--- config.mk ---
export PLATFORM = asap7
export DESIGN_NAME = sar_adc_seq
export DESIGN_NICKNAME = d
export VERILOG_FILES = /design/src/rtl/sar_adc_seq.sv
export SDC_FILE = /design/constraint.sdc
export NUM_CORES = 1
export LEC_CHECK = 0
export ABC_AREA = 0
export BUFFER_PORTS_ARGS = -buffer_cell BUFx2_ASAP7_75t_R
export CAP_MARGIN = 10
export CORE_MARGIN = 1
export CORE_UTILIZATION = 65
export CORNER = BC
export CTS_BUF_LIST = BUFx8_ASAP7_75t_R
export CTS_CLUSTER_DIAMETER = 10
export DETAILED_ROUTE_END_ITERATION = 6
export MAX_ROUTING_LAYER = M5
export PLACE_DENSITY_LB_ADDON = 0.1
export SETUP_SLACK_MARGIN = 40.0
export SYNTH_ARGS = -nofsm -noshare
export SYNTH_HDL_FRONTEND = slang
export SYNTH_SLANG_ARGS = --single-unit
--- constraint.sdc ---
# times in ps, capacitances in fF
create_clock -name clk -period 530 [get_ports clk]
set_clock_uncertainty 10 [all_clocks]
set_input_delay 79.5 -clock clk [delete_from_list [all_inputs] [get_ports clk]]
set_output_delay 79.5 -clock clk [all_outputs]
set_load 10 [all_outputs]
--- src/rtl/sar_adc_seq.sv ---
// sar_adc_seq: SAR ADC controller with round-robin channel scan, averaging and offset calibration
module sar_adc_seq #(
    parameter int RES = 10,
    parameter int NCH = 4,
    parameter int SAMPLE_CYC = 2,
    parameter int AVG_MAX_LOG2 = 3,
    localparam int AW = (AVG_MAX_LOG2 > 0) ? $clog2(AVG_MAX_LOG2 + 1) : 1,
    localparam int CW = (NCH > 1) ? $clog2(NCH) : 1
) (
    input  logic           clk,
    input  logic           rstn,
    input  logic           en,
    input  logic           cal,
    input  logic [NCH-1:0] ch_mask,
    input  logic [AW-1:0]  avg_log2,
    input  logic           cmp,
    output logic           sample,
    output logic           cal_mode,
    output logic [RES-1:0] dac_code,
    output logic [CW-1:0]  ch_sel,
    output logic           busy,
    output logic           valid,
    output logic [RES-1:0] result,
    output logic [CW-1:0]  result_ch,
    output logic [RES-1:0] offset
);
    localparam int TW = $clog2((SAMPLE_CYC > RES) ? SAMPLE_CYC : RES);
    localparam int ACW = RES + AVG_MAX_LOG2;
    localparam int NW = AVG_MAX_LOG2 + 1;
    localparam logic [RES-1:0] MID = {1'b1, {(RES-1){1'b0}}};

    typedef enum logic [2:0] {IDLE, SAMPLE, CONV, ACC, OUT} state_t;

    state_t         state, state_nx;
    logic [TW-1:0]  cyc;
    logic [RES-1:0] code, trial, avg, corr;
    logic [ACW-1:0] acc;
    logic [NW-1:0]  cnt;
    logic [AW-1:0]  avg_l, avg_clamp;
    logic [CW-1:0]  ptr, base, pick, idx, ch_inc;
    logic           cal_q, cal_pend, cal_req, start, start_cal, begin_res, last_conv;

    assign cal_req   = cal_pend | (cal & ~cal_q);
    assign start_cal = en & cal_req;
    assign start     = start_cal | (en & |ch_mask);
    assign begin_res = start & (state == IDLE || state == OUT);
    assign ch_inc    = (ch_sel == CW'(NCH - 1)) ? '0 : ch_sel + CW'(1);
    // After a normal result the search starts just past the channel that finished
    assign base      = (state == OUT && !cal_mode) ? ch_inc : ptr;
    assign trial     = code | (MID >> cyc);
    assign avg_clamp = (avg_log2 > AW'(AVG_MAX_LOG2)) ? AW'(AVG_MAX_LOG2) : avg_log2;
    assign avg       = RES'(acc >> avg_l);
    assign corr      = (avg >= offset) ? avg - offset : '0;
    assign last_conv = cnt == NW'((1 << avg_l) - 1);
    assign busy      = state != IDLE;

    // Pick the lowest enabled channel at or above base, wrapping round
    always_comb begin
        pick = '0;
        idx = '0;
        for (int i = NCH - 1; i >= 0; i--) begin
            idx = CW'((int'(base) + i) % NCH);
            if (ch_mask[idx]) pick = idx;
        end
    end

    // State register
    always_ff @(posedge clk or negedge rstn) begin
        if (!rstn) state <= IDLE;
        else state <= state_nx;
    end

    // Next state plus the analog-facing sample switch and DAC trial code
    always_comb begin
        state_nx = state;
        sample = 1'b0;
        dac_code = '0;
        case (state)
            IDLE: state_nx = start ? SAMPLE : IDLE;
            SAMPLE: begin
                sample = 1'b1;
                dac_code = MID;
                if (cyc == TW'(SAMPLE_CYC - 1)) state_nx = CONV;
            end
            CONV: begin
                dac_code = trial;
                if (cyc == TW'(RES - 1)) state_nx = ACC;
            end
            ACC: state_nx = last_conv ? OUT : SAMPLE;
            OUT: state_nx = start ? SAMPLE : IDLE;
            default: state_nx = IDLE;
        endcase
    end

    // Datapath: bit search, accumulation, result/offset and channel bookkeeping
    always_ff @(posedge clk or negedge rstn) begin
        if (!rstn) begin
            cyc <= '0;
            code <= '0;
            acc <= '0;
            cnt <= '0;
            avg_l <= '0;
            ptr <= '0;
            cal_q <= 1'b0;
            cal_pend <= 1'b0;
            cal_mode <= 1'b0;
            ch_sel <= '0;
            valid <= 1'b0;
            result <= '0;
            result_ch <= '0;
            offset <= '0;
        end else begin
            cal_q <= cal;
            cal_pend <= cal_req & ~(begin_res & start_cal);
            cyc <= (state_nx == state && (state == SAMPLE || state == CONV)) ? cyc + TW'(1) : '0;
            valid <= 1'b0;
            if (state == SAMPLE) code <= '0;
            if (state == CONV && cmp) code <= trial;
            if (state == ACC) begin
                acc <= acc + ACW'(code);
                cnt <= cnt + NW'(1);
            end
            if (state == OUT) begin
                acc <= '0;
                cal_mode <= 1'b0;
                if (cal_mode) offset <= avg;
                else begin
                    valid <= 1'b1;
                    result <= corr;
                    result_ch <= ch_sel;
                    ptr <= ch_inc;
                end
            end
            if (begin_res) begin
                cal_mode <= start_cal;
                avg_l <= avg_clamp;
                cnt <= '0;
                if (!start_cal) ch_sel <= pick;
            end
        end
    end
endmodule

# [Word level (Yosys, flattened, before mapping)]
# Cells that the tools add are included.
[op_classes] n_addsub=9 multipliers=0 div_mod_pow=0 n_lt_le_gt_ge=5 eq_ne=9 shift=3 muxes=33 bitwise=13 n_reduce_logical=17
[ops] op="$mux 10" n=3
[ops] op="$mux 13" n=2
[ops] op="$pmux 10 s2" n=1
[ops] op="$add 13x10->13" n=1
[ops] op="$shr 13x2->10" n=1
[ops] op="$lt 2x3->1 const B" n=4
[ops] op="$mux 2" n=6
[ops] op="$mux 4" n=3
[ops] op="$pmux 3 s4" n=1
[ops] op="$ge 10x10->1" n=1
[ops] op="$mux 1" n=10
[ops] op="$or 10x10->10" n=1
[ops] op="$shr 10x4->10 const A" n=1
[ops] op="$sub 10x10->10" n=1
[ops] op="$mux 3" n=3
[ops] op="$add 4x1->4 const B" n=2
[ops] op="$bmux 1 s2" n=4
[ops] op="$reduce_bool 2->1" n=4
[ops] op="$and 1x1->1" n=6
[ops] op="$eq 3x2->1 const B" n=2
[ops] op="$reduce_and 2->1" n=3
[ops] op="$add 2x1->2 const B" n=2
[ops] op="$add 2x2->2 const B" n=2
[ops] op="$eq 4x1->1 const B" n=1
[ops] op="17 further kinds" n=24
[word_totals] regBits=66 latchBits=0 ramBits=0 romBits=0 input_bits=11 out_inout_bits=38 word_cells=104 memories=0

# [Longest topological paths before layout]
# Gate-level depths: netlist of the first run.
[logic_depth] ltp_word=10 depth_mapped=13 depth_no_buf=12

# [Worst setup path before layout of the first run]
# No wires, ideal clock.
[synth_timing] path_type="register -> register" start="register acc[2]" end="register result[5]" setup_time_ps=15.0 arrival_ps=286.9 required_time_ps=505.0 slack_ps=218.1 stages_incl_launch_ff=13 n_path_buf=1 period_less_slack_ps=311.9 path_cell_list="DFFASRHQNx1 INVx1 OA211x2 OR3x1 BUFx2 FAx1 AO21x1 AO22x1 AO221x1 NAND2x1 AND3x1 AO21x2 AO32x1"
[synth_between] elab_chain_cells=3 word_cells_on_any_way=4 classes_between="1 x add/sub; 1 x order compare; 1 x shift; 1 x mux"
[synth_rtl] element="from (decl)" line="37" source="logic [ACW-1:0] acc;"
[synth_rtl] element="from (signal assigned)" line="120" source="acc <= acc + ACW'(code);"
[synth_rtl] element="$shr 13x2->10 *" line="52" source="assign avg = RES'(acc >> avg_l);"
[synth_rtl] element="$sub 10x10->10 / $ge 10x10->1 (equally long branches)" line="53" source="assign corr = (avg >= offset) ? avg - offset : '0;"
[synth_rtl] element="$mux 10 *" line="53"
[synth_rtl] element="to (signal assigned)" line="129" source="result <= corr;"
[synth_rtl] element="to (decl)" line="23" source="output logic [RES-1:0] result,"
# Every way passes the cells marked *; elsewhere a longest branch is shown, timed or not.
# A chain may end at the register's enable or synchronous reset.

# [Worst setup path after layout of the first run]
[layout_timing] start="register avg_l[0]" end="register result[6]"
[layout_between] elab_chain_cells=3 word_cells_on_any_way=4 classes_between="1 x add/sub; 1 x order compare; 1 x shift; 1 x mux"
[layout_rtl] element="from (decl)" line="39" source="logic [AW-1:0] avg_l, avg_clamp;"
[layout_rtl] element="from (signal assigned)" line="136" source="avg_l <= avg_clamp;"
[layout_rtl] element="$shr 13x2->10 *" line="52"
[layout_rtl] element="$sub 10x10->10 / $ge 10x10->1 (equally long branches)" line="53"
[layout_rtl] element="$mux 10 *" line="53"
# Marked as above.

==> results of run 1 <==
-- worst min path at each step --
stage,start,to
5_1_grt,cal,cal_q
3_3_place_gp,result[1],result[1]
2_1_floorplan,result[1],result[1]
6_report,cal,cal_q
4_1_cts,cal,cal_q
3_5_place_dp,result[1],result[1]
-- power groups by stage --
| stage | combinational (uW) | sequential, uW | clock [uW] |
|---|---|---|---|
| global placement | 175 | 166 | 0 |
| detailed placement | 178 | 166 | 0 |
| CTS | 179 | 164 | 172 |
| finish | 180 | 164 | 171 |
| global route | 186 | 165 | 178 |
| floorplan | 175 | 153 | 0 |
-- layout make-up --
class | instances | area (um^2) | share of cell area, %
Clock buffer | 11 | 1.92 | 2.48
Timing Repair Buffer | 49 | 3.59 | 4.61
Tap cell | 74 | 2.16 | 2.78
Sequential cell | 66 | 25.0 | 32.2
Multi-Input combinational cell | 356 | 38.8 | 49.9
Clock inverter | 5 | 0.350 | 0.450
Inverter | 69 | 3.02 | 3.88
Tie cell | 66 | 2.89 | 3.71
-- critical path, cell delays in order (launching register included) --
cell and delay, ps:
DFFASRHQNx1 74, INVx1 42, OA211x2 44, OR3x1 30
FAx1 32, AO31x2 23, AO22x1 17, AO221x1 23
NAND2x1 9, AND3x1 20, AO21x2 29, AO22x1 22
-- through the flow --
step	cell area [um^2]	total power, uW	hold slack, ps	setup WS, ps	cells
2_1_floorplan	72.2	328	27.4	218	587
3_3_place_gp	75.5	341	28.8	158	680
3_5_place_dp	75.5	345	29.8	150	680
4_1_cts	77.7	515	28.2	148	696
5_1_grt	77.7	530	27.4	134	696
6_report	77.7	515	28.7	148	696
-- state kept, by name (all words and copies together), names as in the netlist --
signal / flops
acc: 13
code: 10
avg_l: 2
result: 10
cal_q: 1
ptr: 2
result_ch: 2
cyc: 4
offset: 10
cnt: 4
ch_sel: 2
cal_pend: 1
state: 3
valid: 1
cal_mode: 1
-- cell families after synthesis --
family,Yosys count
AO/OA/AOI/OAI,165
buffers and inverters,99
adder cells (fa/ha/maj),13
flip-flops,66
XOR/XNOR,26
other,1
AND/OR/NAND/NOR,152
-- per-layer routing --
metal	wire (um)	up-vias	share of wire, %
M1	-	1900	-
M2	433	2722	34
M3	668	291	53
M4	117	50	9.3
M5	44	0	3.5
M6	0	0	0
M7	0	-	0
-- cells in the mapped netlist (2+ instances only) --
library cell	number	area, um^2
FAx1	2	0.408
AO32x1	6	0.700
AND3x1	22	1.92
OA31x2	2	0.437
BUFx3	3	0.262
DFFASRHQNx1	66	25.0
OA22x2	2	0.292
OAI21x1	18	2.10
XOR2x2	8	1.28
OR2x2	13	1.14
NOR2x1	15	1.31
AND4x1	2	0.204
AND2x2	19	1.66
AOI21x1	17	1.98
AO21x2	3	0.306
AO221x1	3	0.437
OR3x1	25	2.19
OAI22x1	3	0.437
BUFx2	25	1.82
OA21x2	37	3.78
NAND3x1	2	0.321
XNOR2x2	18	2.89
NAND2x1	44	3.85
AO21x1	38	3.32
AO31x2	3	0.700
OR5x1	2	0.233
AO211x2	3	0.700
OR4x1	6	0.612
INVx1	69	3.02
MAJx2	11	1.44
AO22x1	7	0.919
OA211x2	21	2.45
==> metrics.md, run 1 <==
| Metric | Value |
|---|---|
| Status | `complete, no violations` |
| HP Class | `primary input to flop` |
| Seq/Total Area, Yosys | `approximately 36%` |
| Worst path arrival time | `408 ps` |
| RePlAce Congestion | `0.559` |
| Synth Register Bits | `66` |
| Leakage | `0.0439 uW` |
| Critical path destination | `result[6]` |
| Reg2reg end | `result[6]` |
| Period utilization | `72.1%` |
| Commonest non-fill, non-tap cell in the layout | `INVx1` |
| First-pass GRT wire length | `around 2100 um` |
| M2 GRT Util | `23.1%` |
| Overflow left after global routing | `0` |
| Initial DRC Count | `99` |
| Net Sw Power | `185 uW` |
| Flop pwr share | `31.9%` |
| Max IR drop VDD | `2.39 mV` |
| H-tree lvl count | `3` |
| Hold Vio Cnt, Final | `0` |
| Fillers | `about 550` |
| R2R cell count | `11` |
| Setup-failing EPs final | `0` |
| # DRC | `0` |
| Setup tns final | `0 ps` |
| Int Power | `330 uW` |
| Slew HR | `29.9%` |
| Clk buf depth | `2` |
| Slew @ Worst Pin | `224 ps` |
| M4 Usage GRT | `2.12%` |
| Area delta synth->final | `12.1%` |
| Worst-path clk slew | `11 ps` |
| Die span in x | `12.3 um` |
| Root Buffer | `BUFx8` |
| Busiest grt layer | `M2` |
| Core box area | `approximately 100 um^2` |
| Xor and xnor area share after synthesis | `6.01%` |
| Vias in the first global route | `4,595` |
| Critical path class | `flop to flop` |
| Top_reg_cell synth | `DFFASRHQNx1` |
| Mapped cell area | `69.4 um^2` |
| Detail Route Antenna Nets | `0` |
| RR Startpoint | `avg_l[0]` |
| Final-stage net count | `630` |
| Compound-Gate Fraction of Synth Area | `between 20% and 30%` |
| Async S/R FF share, synth | `100%` |
| Post-layout util | `75.8%` |
| Peak Freq | `2620 MHz` |
| Share of layout cells above drive strength 1 | `33.1%` |
| Antenna fix cells | `0` |
| Die Height | `12.3 um` |
| Vias | `between 4,000 and 5,000` |
| Simple-gate portion of the synthesized area | `19.9%` |
| Buffer count from post-CTS setup fixing | `0` |
| Synth cell types | `39` |
| Buffers on Ports | `between 40 and 50` |
| Setup slack, reg-to-reg | `approximately 150 ps` |
| Synthesized area per cell | `roughly 0.13 um^2` |
| Critical path fanouts, max | `16` |
| Drt wl/cell | `around 1.8 um` |
| Final HPWL DP | `955 um` |
| CTS tree | `done` |
| GRT Overall Usage | `13.7%` |
| Adder-Cell Fraction of Synth Area | `2.67%` |
| Comb power frac | `34.9%` |
| CP Launch Type | `flop` |
| Count of pins over their slew limit | `0` |
| Most frequent cells in the layout | `INVx1 (70), DFFASRHQNx1 (66), TIEHIx1 (66)` |
| MaxCap Viol Count | `0` |
| Post-cts resize count | `0` |
| Pin count of the biggest net entering global routing | `between 60 and 70` |
| First-pass detailed-route iteration total | `4` |
| Via/cell ratio | `7.13` |
| Die area | `152 um^2` |
| Initial core utilization | `approximately two thirds` |
| Worst skew pair latency | `approximately 41 ps` |
| CP endpoint kind | `flop` |
| Synth Warn # | `1` |
| Power Density | `6620 nW/um^2` |
| RSZ-0062 raised after global routing | `false` |
| M3 Usage GRT | `a little under a quarter` |
| Synthesized netlist cell count | `between 500 and 600` |
| Quantity of hold-fixing buffers added after cts | `0` |
| CTS buffer count | `9` |
| FP Rows | `37` |
| CTS Sinks | `between 60 and 70` |
| Part of the power in the clock network | `33.2%` |
| Final min period | `382 ps` |
| Crit path launch | `avg_l[0]` |
| Sw frac | `between 30% and 40%` |
| I/O pin cnt | `49` |
| Worst hold path cell count | `1` |
| Worst Path Required | `about 560 ps` |
| WL final | `1260 um` |
| Main combinational cell family by area after synthesis | `compound AO/OA/AOI/OAI gates` |
Power figures use the tool's default switching activity.
==> run 2: changes to the inputs <==
--- a/config.mk
+++ b/config.mk
@@ -9,7 +9,7 @@
 export BUFFER_PORTS_ARGS = -buffer_cell BUFx2_ASAP7_75t_R
 export CAP_MARGIN = 10
 export CORE_MARGIN = 1
-export CORE_UTILIZATION = 65
+export CORE_UTILIZATION = 62
 export CORNER = BC
 export CTS_BUF_LIST = BUFx8_ASAP7_75t_R
 export CTS_CLUSTER_DIAMETER = 10
==> constraint.sdc (replaced) <==
# times in ps, capacitances in fF
create_clock -name clk -period 358 [get_ports clk]
set_clock_uncertainty 10 [all_clocks]
set_input_delay 53.7 -clock clk [delete_from_list [all_inputs] [get_ports clk]]
set_output_delay 53.7 -clock clk [all_outputs]
set_load 10 [all_outputs]
==> metrics.md, run 2 (same netlist as run 1, synthesis figures left out) <==
| Metric | Value |
|---|---|
| Status | `complete, no violations` |
| First-pass detailed-route iteration total | `4` |
| # DRC | `0` |
| Die Height | `12.6 um` |
| Biggest register | `acc` |
| Worst path arrival time | `338 ps` |
| Buffers on Ports | `48` |
| Max reg flops | `13` |
| GRT Overall Usage | `12.8%` |
| Period utilization | `87.6%` |
| Placed Instances | `roughly 690` |
| Critical path, cell by cell | `BUFx6f -> NAND2x1 -> OA211x2 -> OR3x2 -> FAx1 -> AO31x2 -> AO22x2 -> AO221x1 -> NAND2x1 -> AND3x4 -> AO21x2 -> AO32x1` |
| Final-stage net count | `649` |
| Final min period | `between 300 and 400 ps` |
| CTS tree | `done` |
| Overflow left after global routing | `0` |
| Peak Freq | `3190 MHz` |
| Layout Cells excl Fill | `716` |
| H-tree lvl count | `3` |
| Detail Route Antenna Nets | `0` |
| Critical path fanouts, max | `6` |
| Setup slack, reg-to-reg | `44 ps` |
| Part of the power in the clock network | `around a third` |
| DRT M2 WL | `452 um` |
| First-pass GRT wire length | `2100 um` |
| Antenna fix cells | `0` |
| Critical path buffers and inverters | `1` |
| M3 Routed Length | `between 600 and 700 um` |
| Setup-failing EPs final | `0` |
| Pin count of the biggest net entering global routing | `67` |
| WL final | `about 1300 um` |
| Net Sw Power | `268 uW` |
| HP Class | `primary input to flop` |
| Most frequent cells in the layout | `INVx1 (70), DFFASRHQNx1 (66), TIEHIx1 (66)` |
| Root Buffer | `BUFx8` |
| CTS Sinks | `66` |
| Worst-path clk slew | `11 ps` |
| Sw frac | `between 30 and 40%` |
| Hold Path Origin | `cal` |
| Slew @ Worst Pin | `228 ps` |
| Int Power | `506 uW` |
| Core box area | `108 um^2` |
| Worst hold path cell count | `1` |
| Via/cell ratio | `between 6 and 7` |
| RR Startpoint | `avg_l[1]` |
| CP endpoint kind | `flop` |
| Cell area after layout | `79.7 um^2` |
| R2R cell count | `12` |
| CTS buffer count | `9` |
| Count of pins over their slew limit | `0` |
| Critical path class | `flop to flop` |
| CP Launch Type | `flop` |
| Flop pwr share | `between 30% and 40%` |
| Share of layout cells above drive strength 1 | `about 35%` |
| Commonest non-fill, non-tap cell in the layout | `INVx1` |
| Power Density | `9700 nW/um^2` |
| Cell mode on critical path | `NAND2x1` |
| CP Depth | `12` |
| Max IR drop VDD | `around 5.3 mV` |
| Hold Vio Cnt, Final | `0` |
| FP Rows | `38` |
| MaxCap Viol Count | `0` |
| Quantity of hold-fixing buffers added after cts | `0` |
| Wire length on M4 | `99 um` |
| Area after DPL | `76.0 um^2` |
| WHS | `3.74 ps` |
| Final HPWL DP | `967 um` |
| Comb power frac | `36.4%` |
| Initial core utilization | `between 60 and 70%` |
| Slew HR | `approximately 29%` |
| Die area | `158 um^2` |
| Drt wl/cell | `approximately 1.8 um` |
| Area delta synth->final | `14.9%` |
| Vias in the first global route | `4,597` |
| Crit path launch | `avg_l[1]` |
| Clk buf depth | `2` |
| Slowest CP cell | `DFFASRHQNx1` |
| Initial DRC Count | `121` |
| I/O pin cnt | `49` |
| Max stage delay on crit path | `48 ps` |
| Die span in x | `12.6 um` |
| Leakage | `between 0.04 and 0.05 uW` |
| Worst skew pair latency | `around 40 ps` |
| RSZ-0062 raised after global routing | `true` |
| Fillers | `541` |
| Setup tns final | `0 ps` |
| RePlAce Congestion | `approximately 0.57` |
| Crit-path leading delay family | `compound AO/OA/AOI/OAI gates` |
| Vias | `5,004` |
| Worst Path Required | `383 ps` |
[run 2: changes by cell type in the layout (fill, tap and decap cells not counted)]
cell and change:
AND3x4 +1, OR3x1 -1, AND3x1 -1, AO21x1 +1, INVx4 -2, AO22x2 +2
BUFx4f +1, BUFx6f +1, BUFx3 +16, OR3x2 +1, BUFx8 +1, AO22x1 -2
[run 2: what timing repair did]
action                                  CTS  global route
endpoints found under the setup margin   10            10
pin swaps                                 3             6
resized for setup                         3             3
cloned                                    1             0
setup buffers                             4             8
[run 2: final cells by class]
class,instances,area [um^2],area share [%]
inverter,69,3.02,3.79
clock inverter,3,0.175,0.219
timing repair buffer,67,5.25,6.58
tie,66,2.89,3.62
clock buffer,12,2.10,2.63
multi-input combinational,357,39.0,49.0
tap,76,2.22,2.78
sequential,66,25.0,31.4
[run 2: worst paths after layout]
path | end
max | result[5]
min | cal_q
max reg2reg | result[5]
min reg2reg | result[1]
max in group asynchronous | offset[0]
min in group asynchronous | result[9]
[run 2: power by group through the flow]
stage,logic (uW),registers (uW),clock network [uW]
floorplan,259,226,0
global placement,269,240,0
detailed placement,272,240,0
CTS,277,235,259
global route,292,237,266
finish,282,235,256
[run 2: per-layer routing]
metal | up-vias | part of all wire (%) | GRT usage, %
M1 | 1939 | - | -
M2 | 2759 | 35 | 21.2
M3 | 272 | 55 | 21.9
M4 | 34 | 7.7 | 2.00
M5 | 0 | 2.3 | 2.44
M6 | 0 | 0 | -
M7 | - | 0 | -
[run 2: metrics by stage]
step	util [%]	setup slack, ps	total power [uW]
3_5_place_dp	70.4	19.6	512
4_1_cts	73.1	42.2	771
3_3_place_gp	70.4	27.6	508
6_report	73.8	44.4	773
2_1_floorplan	-	46.1	485
5_1_grt	73.8	38.1	796
==> run 3: changes to the inputs <==
--- a/config.mk
+++ b/config.mk
@@ -5,7 +5,7 @@
 export SDC_FILE = /design/constraint.sdc
 export NUM_CORES = 1
 export LEC_CHECK = 0
-export ABC_AREA = 0
+export ABC_AREA = 1
 export BUFFER_PORTS_ARGS = -buffer_cell BUFx2_ASAP7_75t_R
 export CAP_MARGIN = 10
 export CORE_MARGIN = 1
@@ -16,6 +16,7 @@
 export DETAILED_ROUTE_END_ITERATION = 6
 export MAX_ROUTING_LAYER = M5
 export PLACE_DENSITY_LB_ADDON = 0.1
+export RECOVER_POWER = 25
 export SETUP_SLACK_MARGIN = 40.0
 export SYNTH_ARGS = -nofsm -noshare
 export SYNTH_HDL_FRONTEND = slang
==> metrics.md, run 3 <==
| Metric | Value |
|---|---|
| Status | `complete, no violations` |
| Worst Path Required | `roughly 380 ps` |
| Area delta synth->final | `10.2%` |
| RePlAce Congestion | `0.584` |
| Worst path arrival time | `around 320 ps` |
| Initial core utilization | `63.7%` |
| Final HPWL DP | `1230 um` |
| RSZ-0062 raised after global routing | `false` |
| Count of pins over their slew limit | `0` |
| Slew HR | `30.3%` |
| Critical path fanouts, max | `13` |
| M3 Routed Length | `802 um` |
| Wire length on M4 | `104 um` |
| Mapped cell area | `around 84 um^2` |
| H-tree lvl count | `3` |
| Buffer count from post-CTS setup fixing | `0` |
| Critical path, cell by cell | `NAND2x1 -> NOR3x2 -> NAND2x2 -> NAND2x2 -> XOR2x2 -> NOR2x2 -> INVx2 -> NAND2x1 -> OAI21x1 -> AOI21x1 -> OAI21x1` |
| Most frequent cells after synthesis | `INVx1 (104), NAND2x1 (96), NOR2x1 (72)` |
| Antenna fix cells | `0` |
| WHS | `12.0 ps` |
| Leakage | `0.0517 uW` |
| Worst slack at placement | `57.7 ps` |
| Synthesized netlist cell count | `684` |
| Drt wl/cell | `approximately 1.7 um` |
| Peak Freq | `3300 MHz` |
| Die span in x | `13.6 um` |
| Final-stage net count | `800` |
| Detail Route Antenna Nets | `0` |
| CTS buffer count | `9` |
| Most frequent cells in the layout | `INVx1 (104), NAND2x1 (96), NOR2x1 (72)` |
| Die area | `~190 um^2` |
| Setup-failing EPs final | `0` |
| Count leader, synth | `INVx1` |
| M3 Usage GRT | `22.6%` |
| Hold Vio Cnt, Final | `0` |
| First-pass detailed-route iteration total | `4` |
| Initial DRC Count | `72` |
| Die Height | `13.6 um` |
| Commonest non-fill, non-tap cell in the layout | `INVx1` |
| Power Density | `about 13,000 nW/um^2` |
| Synth cell types | `39` |
| M2 GRT Util | `23.7%` |
| MaxCap Viol Count | `0` |
| Power Total | `about 1200 uW` |
| Vias in the first global route | `5,403` |
| Buffers on Ports | `48` |
| Worst skew pair latency | `43 ps` |
| Seq/Total Area, Yosys | `30.0%` |
| CP Launch Type | `flop` |
| Synth Register Bits | `66` |
| CP endpoint kind | `flop` |
| Max stage delay on crit path | `just over 60 ps` |
| Final min period | `303 ps` |
| Max IR drop VDD | `roughly 3.7 mV` |
| GRT Overall Usage | `13.8%` |
| Biggest register | `acc` |
| CTS Sinks | `66` |
| Synth Warn # | `1` |
| Top_reg_cell synth | `DFFASRHQNx1` |
| Critical path class | `flop to flop` |
| Post-synth top area cell | `DFFASRHQNx1` |
| Synthesized area per cell | `0.122 um^2` |
| FP Rows | `42` |
| Busiest grt layer | `M2` |
| Core box area | `about 130 um^2` |
| First-pass GRT wire length | `around 2500 um` |
| Setup slack, reg-to-reg | `around 55 ps` |
| Max reg flops | `13` |
| Via/cell ratio | `6.65` |
| M4 Usage GRT | `2.64%` |
| DRT M2 WL | `560 um` |
| Share of layout cells above drive strength 1 | `21.2%` |
| Clk buf depth | `2` |
| Vias | `5,824` |
| I/O pin cnt | `slightly below 50` |
| Async S/R FF share, synth | `100%` |
| Overflow left after global routing | `0` |
| Setup ws final | `54.8 ps` |
| Slowest CP cell | `DFFASRHQNx1` |
| Slew @ Worst Pin | `223 ps` |
| Period utilization | `84.7%` |
| Share of the synthesized area in the top cell type | `30.0%` |
| WL final | `1500 um` |
| Worst-path clk slew | `around 12 ps` |
| CTS tree | `done` |
| HP Class | `primary input to flop` |
| # DRC | `0` |
| Setup tns final | `0 ps` |
| Synth area leaders | `DFFASRHQNx1 (30%), NAND2x1 (10%), OAI21x1 (8.7%), AOI21x1 (7.8%), NOR2x1 (7.5%)` |
| Pin count of the biggest net entering global routing | `67` |
| Root Buffer | `BUFx8` |
## run 3: cells by family after synthesis
kind of cell | Yosys count | share of synthesized area (%)
compound gates | 214 | 28.1
xor+xnor | 17 | 3.26
fa+ha+maj | 3 | 0.646
buf+inv | 139 | 9.62
flops | 66 | 30.0
other cells | 1 | 0.0524
simple gates | 244 | 28.3
## run 3: final cells by class
class / count / area, um^2
clock buffers: 10 / 1.75
clock inverters: 6 / 0.394
fillers: 747 / 39.0
inverters: 114 / 5.25
multi-input cells: 478 / 50.4
flip-flops and latches: 66 / 25.0
well taps: 84 / 2.45
tie cells: 66 / 2.89
repair buffers: 52 / 3.83
## run 3: power breakdown
| part | internal, uW | switching, uW |
|---|---|---|
| sequential | 226 | 55.0 |
| clock | 132 | 111 |
| combinational | 256 | 382 |
| total | 613 | 548 |
## run 3: final timing paths
kind	cells after the start	end	startpoint
hold reg to reg	1	result_ch[0]	result_ch[0]
hold / removal	2	cal_q	cal
setup reg to reg	11	ch_sel[0]	state[1]
setup / recovery	11	ch_sel[0]	state[1]
max in group asynchronous	1	acc[8]	rstn
min in group asynchronous	1	offset[9]	rstn
## run 3: layer usage
layer  up-vias  part of all wire, %
M5           0                  1.9
M7           -                    0
M3         236                   54
M4          30                  7.0
M6           0                    0
M2        3224                   37
M1        2334                    -
## run 3: through the flow
step                utilization, %  instances  cell area (um^2)
global route                  70.2        876              92.0
floorplan                        -        749              86.4
finish                        70.2        876              92.0
CTS                           70.1        875              91.9
global placement              68.5        859              89.8
detailed placement            68.5        859              89.8
## run 3: timing repair
action	in CTS	in global routing
endpoints found under the setup margin	0	10
hold endpoints to repair	0	1
hold buffers	0	1
gates resized for setup	0	1
## run 3: worst max-delay path, delay by kind of cell, from the launching register on
| kind | cells | cell delay (ps) |
|---|---|---|
| AO/OA/AOI/OAI | 3 | 30 |
| AND/OR/NAND/NOR | 6 | 139 |
| buffers and inverters | 1 | 9 |
| flip-flops | 1 | 61 |
| XOR/XNOR | 1 | 34 |
